--- config.mk ---
export PLATFORM = asap7
export DESIGN_NAME = regfile_param
export DESIGN_NICKNAME = d
export VERILOG_FILES = /design/src/rtl/regfile_param.sv
export SDC_FILE = /design/constraint.sdc
export NUM_CORES = 2
export LEC_CHECK = 0
export ABC_AREA = 1
export BUFFER_PORTS_ARGS = -buffer_cell BUFx2_ASAP7_75t_R
export CAP_MARGIN = 25
export CELL_PAD_IN_SITES_DETAIL_PLACEMENT = 2
export CELL_PAD_IN_SITES_GLOBAL_PLACEMENT = 2
export CORE_MARGIN = 1
export CORE_UTILIZATION = 43
export CORNER = TC
export DETAILED_ROUTE_END_ITERATION = 7
export HOLD_SLACK_MARGIN = 8.0
export PLACE_DENSITY_LB_ADDON = 0.15
export SYNTH_ARGS = -nofsm -noshare
export SYNTH_HDL_FRONTEND = slang
export SYNTH_SLANG_ARGS = --single-unit
--- constraint.sdc ---
# times in ps, capacitances in fF
create_clock -name clock -period 440 [get_ports clock]
set_input_delay 44 -clock clock [delete_from_list [all_inputs] [get_ports clock]]
set_output_delay 44 -clock clock [all_outputs]
set_load 1 [all_outputs]
--- src/rtl/regfile_param.sv ---
// regfile_param: parameterised register file with two combinational read
// ports, one synchronous write port and a clear sweep that zeroes one entry
// per cycle.
// ZERO_REG=1 hardwires entry 0 to zero.
// Optional feature: define REGFILE_BYPASS_EN to forward write data to a read
// port that addresses the entry being written in the same cycle. Without the
// macro, a read shows the stored value and sees the new data one cycle later.
module regfile_param #(
  parameter int DATA_WIDTH = 32,
  parameter int ADDR_WIDTH = 5,
  parameter bit ZERO_REG   = 1'b1
) (
  input  logic                  clock,
  input  logic                  ctrl_reset_n,
  input  logic                  ctrl_writeEnable,
  input  logic [ADDR_WIDTH-1:0] ctrl_writeReg,
  input  logic [DATA_WIDTH-1:0] data_writeReg,
  input  logic [ADDR_WIDTH-1:0] ctrl_readRegA,
  input  logic [ADDR_WIDTH-1:0] ctrl_readRegB,
  output logic [DATA_WIDTH-1:0] data_readRegA,
  output logic [DATA_WIDTH-1:0] data_readRegB,
  input  logic                  ctrl_clear,
  output logic                  clear_busy,
  output logic                  clear_done
);

  localparam int DEPTH = 2 ** ADDR_WIDTH;
  // Index of the last entry. The counter is compared against this value
  // instead of DEPTH, so the check never needs a wider counter.
  localparam logic [ADDR_WIDTH-1:0] LAST_IDX = {ADDR_WIDTH{1'b1}};

  typedef enum logic [1:0] {
    IDLE  = 2'd0,
    CLEAR = 2'd1,
    DONE  = 2'd2
  } state_t;

  state_t                state_q, state_d;
  logic [ADDR_WIDTH-1:0] cnt_q, cnt_d;
  logic [DATA_WIDTH-1:0] mem_q [DEPTH];
  logic [DATA_WIDTH-1:0] mem_d [DEPTH];
  logic                  wr_ok;

  // Writes are accepted only while idle. Writes to entry 0 are dropped when
  // that entry is hardwired to zero.
  assign wr_ok = ctrl_writeEnable && (state_q == IDLE) &&
                 !((ZERO_REG != 1'b0) && (ctrl_writeReg == '0));

  // Next-state logic for the sweep FSM and its entry counter.
  always_comb begin
    // NOTE: every signal gets a default first, so no path can leave a value unassigned and infer a latch.
    state_d = state_q;
    cnt_d   = cnt_q;
    case (state_q)
      IDLE: begin
        if (ctrl_clear) begin
          state_d = CLEAR;
          cnt_d   = '0;
        end
      end
      CLEAR: begin
        cnt_d = cnt_q + 1'b1;
        if (cnt_q == LAST_IDX) begin
          state_d = DONE;
        end
      end
      DONE:    state_d = IDLE;
      default: state_d = IDLE;
    endcase
  end

  // Next array contents. A write and a clear request on the same idle edge
  // both take effect, because the sweep clears entries only in later cycles.
  always_comb begin
    for (int i = 0; i < DEPTH; i++) begin
      mem_d[i] = mem_q[i];
    end
    if (wr_ok) begin
      mem_d[ctrl_writeReg] = data_writeReg;
    end
    if (state_q == CLEAR) begin
      mem_d[cnt_q] = '0;
    end
  end

  // State, counter and array registers. Reset clears all of them
  // asynchronously, which also aborts any sweep in progress.
  always_ff @(posedge clock or negedge ctrl_reset_n) begin
    if (!ctrl_reset_n) begin
      state_q <= IDLE;
      cnt_q   <= '0;
      // NOTE: the array is built from flops with a reset, because every entry must read zero directly after reset.
      for (int i = 0; i < DEPTH; i++) begin
        mem_q[i] <= '0;
      end
    end else begin
      // NOTE: non-blocking assignments update all registers together at the clock edge, so no register reads another register's new value.
      state_q <= state_d;
      cnt_q   <= cnt_d;
      for (int i = 0; i < DEPTH; i++) begin
        mem_q[i] <= mem_d[i];
      end
    end
  end

  // Read port A: value from the array, optional forwarding, zero register.
  always_comb begin
    data_readRegA = mem_q[ctrl_readRegA];
`ifdef REGFILE_BYPASS_EN
    if (wr_ok && (ctrl_readRegA == ctrl_writeReg)) begin
      data_readRegA = data_writeReg;
    end
`endif
    if ((ZERO_REG != 1'b0) && (ctrl_readRegA == '0)) begin
      data_readRegA = '0;
    end
  end

  // Read port B: same rules as port A, evaluated independently.
  always_comb begin
    data_readRegB = mem_q[ctrl_readRegB];
`ifdef REGFILE_BYPASS_EN
    if (wr_ok && (ctrl_readRegB == ctrl_writeReg)) begin
      data_readRegB = data_writeReg;
    end
`endif
    if ((ZERO_REG != 1'b0) && (ctrl_readRegB == '0)) begin
      data_readRegB = '0;
    end
  end

  assign clear_busy = (state_q == CLEAR);
  assign clear_done = (state_q == DONE);

endmodule

==> impl_metrics.json <==
{
  "antenna_cells": 0,
  "postRouteAntennaNets": 0,
  "crit_type": "input pin to output port",
  "numClockSinks": 1031,
  "arrival_ps": 412,
  "die_h_um": 55.1,
  "r2r-start": "state_q[1]$_DFFE_PN0P_",
  "clk_pin_slew_worst_paths_ps": 15,
  "clk_latency_ps": 120,
  "rsz0062_at_grt": "yes",
  "port-buffer-count": 116,
  "grt_pass1_wl_um": 65700,
  "fin_skew_ps": 9.49,
  "grt_max_degree": 114,
  "io_pins": 117,
  "synth.distinct_cells": 29,
  "finalCritPeriodShare_pct": 104,
  "syn2layout_area_growth_pct": 9.03,
  "cts_tree": "done",
  "p_per_area_nw_per_um2": 5980,
  "fill_cells": 18800,
  "hold_viol_final": 0,
  "firstDrtPassIters": 5,
  "ir_drop_uv": 4370,
  "drt_wl_total_um": 48000,
  "ys_ff_latch": 1031,
  "p_leak_nw": 1100,
  "maxCapViolations": 0,
  "wl_m2_um": 16900,
  "netlist_area_um2": 1210,
  "grt_pass1_vias": 90800,
  "period_needed_ps": 456,
  "fin_util_pct": 47.0,
  "cts_buffers": 74,
  "initial_core_util_pct": 43.2,
  "gp_congestion": 0.619,
  "placed_area_um2": 1270,
  "finalSetupViolations": 17,
  "num-nets-final": 10800,
  "worst_pin_slew_ps": 315,
  "drc": 0,
  "dieArea_um2": 3030,
  "start_kind": "input pin",
  "fp.dieW_um": 55.1,
  "cp-end-kind": "output port",
  "cts_root_buffer": "BUFx16f",
  "dr_wl_m3_um": 23200,
  "drv_slew": 0,
  "critPathRequiredTime_ps": 396,
  "coreArea_um2": 2810,
  "ff2ff_path_depth": 8,
  "routed_via_density": 9.05,
  "initialDrtViolationCount": 1765,
  "htree_levels": 3,
  "layout_setup_ws_ps": -16.3,
  "yosys_warnings": 1,
  "vias": 103000,
  "avgSynthCellArea_um2": 0.122,
  "status": "finished, violations left",
  "final_cell_mix": "AOI21x1 (1746), NAND2x1 (1475), DFFASRHQNx1 (1031), TIEHIx1 (1031), AO21x1 (816)",
  "fmax_mhz": 2190,
  "wl_m4_um": 6290,
  "rows": 196,
  "layout_commonest_cell": "AOI21x1",
  "hold_class": "input pin to async pin",
  "ys.flop_type": "DFFASRHQNx1",
  "grtUsageTotal_pct": 18.4,
  "postSynthCellCount": 9905,
  "hpwl_um": 33600,
  "clock_path_buffers": 4,
  "r2r_end": "mem_q[577]$_DFF_PN0_",
  "holdWs_ps": 22.9,
  "globalRouteOverflowTotal": 0,
  "cp_max_fo": 33,
  "synth-async-reset-ratio_pct": 100,
  "layout-drive-gt1-share_pct": 17.5,
  "fin_area_um2": 1320,
  "yosysSeqAreaShare_pct": 32.3,
  "slew_headroom_pct": 1.61,
  "pre_cts_ws_ps": 19.0,
  "reg2reg_slack_ps": -0.7,
  "wl_per_cell_um": 4.20,
  "violations": "negative setup slack"
}
[sequential cells by signal, summed over array words and instances (netlist names)]
register	cells
state_q	2
mem_q	1024
cnt_q	5
[Yosys cell counts (3+ instances only)]
| library cell | instances | share of area (%) |
|---|---|---|
| AND2x2 | 71 | 0.51 |
| AND3x1 | 59 | 0.43 |
| AND4x1 | 104 | 0.88 |
| AO21x1 | 816 | 5.9 |
| AOI21x1 | 1746 | 17 |
| BUFx2 | 907 | 5.5 |
| BUFx3 | 55 | 0.40 |
| BUFx4 | 23 | 0.19 |
| BUFx4f | 11 | 0.11 |
| BUFx5 | 8 | 0.077 |
| BUFx6f | 8 | 0.096 |
| DFFASRHQNx1 | 1031 | 32 |
| INVx1 | 864 | 3.1 |
| NAND2x1 | 1478 | 11 |
| NOR2x1 | 792 | 5.7 |
| NOR2x2 | 4 | 0.048 |
| NOR3x1 | 104 | 1.4 |
| OA21x2 | 768 | 6.5 |
| OAI21x1 | 743 | 7.2 |
| OR2x2 | 68 | 0.49 |
| OR3x1 | 232 | 1.7 |
| OR4x1 | 3 | 0.025 |
[layout make-up]
type / instances / area (um^2) / area share (%)
Clock buffer: 106 / 36.8 / 2.79
Clock inverter: 21 / 2.10 / 0.159
Inverter: 867 / 39.3 / 2.97
Multi-Input combinational cell: 6994 / 706 / 53.4
Sequential cell: 1031 / 391 / 29.6
Tap cell: 590 / 17.2 / 1.30
Tie cell: 1031 / 45.1 / 3.42
Timing Repair Buffer: 786 / 83.3 / 6.31
[worst max path at each step]
stage,from,end,slack (ps),cells past startpoint
2_1_floorplan,state_q[1]$_DFFE_PN0P_,mem_q[195]$_DFF_PN0_,103,9
3_3_place_gp,ctrl_readRegA[0],data_readRegA[4],21,12
3_5_place_dp,ctrl_readRegA[0],data_readRegA[4],19,12
4_1_cts,mem_q[600]$_DFF_PN0_,data_readRegA[24],-6,8
5_1_grt,mem_q[376]$_DFF_PN0_,data_readRegA[24],-5,8
6_report,ctrl_readRegA[0],data_readRegA[24],-16,10
[cells by family (layout without fill, tap and decap cells)]
family	after synthesis	in the layout	share of synthesized area [%]
AO/OA/AOI/OAI	4073	4073	36.3
AND/OR/NAND/NOR	2921	2921	21.9
buffers and inverters	1879	1780	9.47
flip-flops	1031	1031	32.3
other	1	1031	0.00361
[timing repair]
item / CTS / global route
hold buffers: 88 / 0
pin swaps: 38 / 19
endpoints found under the setup margin: 18 / 87
gates resized for setup: 53 / 15
setup buffers: 27 / 7
gates cloned: 0 / 1
hold endpoints to repair: 730 / 0
[worst max-delay path, cell delays in order]
cell     delay [ps]
BUFx8            30
BUFx6f           38
NOR2x1           39
AOI21x1          22
OAI21x1          18
NOR2x1           16
AOI21x1          17
NAND2x1          31
AOI21x1          42
BUFx3            36
[routing by layer]
layer,vias to the layer above,track usage [%]
M7,-,0
M6,2,0
M5,12,4.06
M4,624,5.49
M3,7709,37.3
M2,61800,43.1
M1,33300,-
[stage by stage]
step	cells	setup TNS (ps)	power, W
after floorplan	10900	0	0.00416
after global placement	11200	0	0.00474
after detailed placement	11200	0	0.00478
after CTS	11400	-15.8	0.00784
after global routing	11400	-31.6	0.00807
final	11400	-80.1	0.00790
[report_power, final]
| part | switching, W | internal, W |
|---|---|---|
| combinational | 0.00178 | 0.000835 |
| sequential | 0.000207 | 0.00200 |
| clock | 0.00119 | 0.00189 |
No activity file was read; power rests on OpenSTA's default activity.
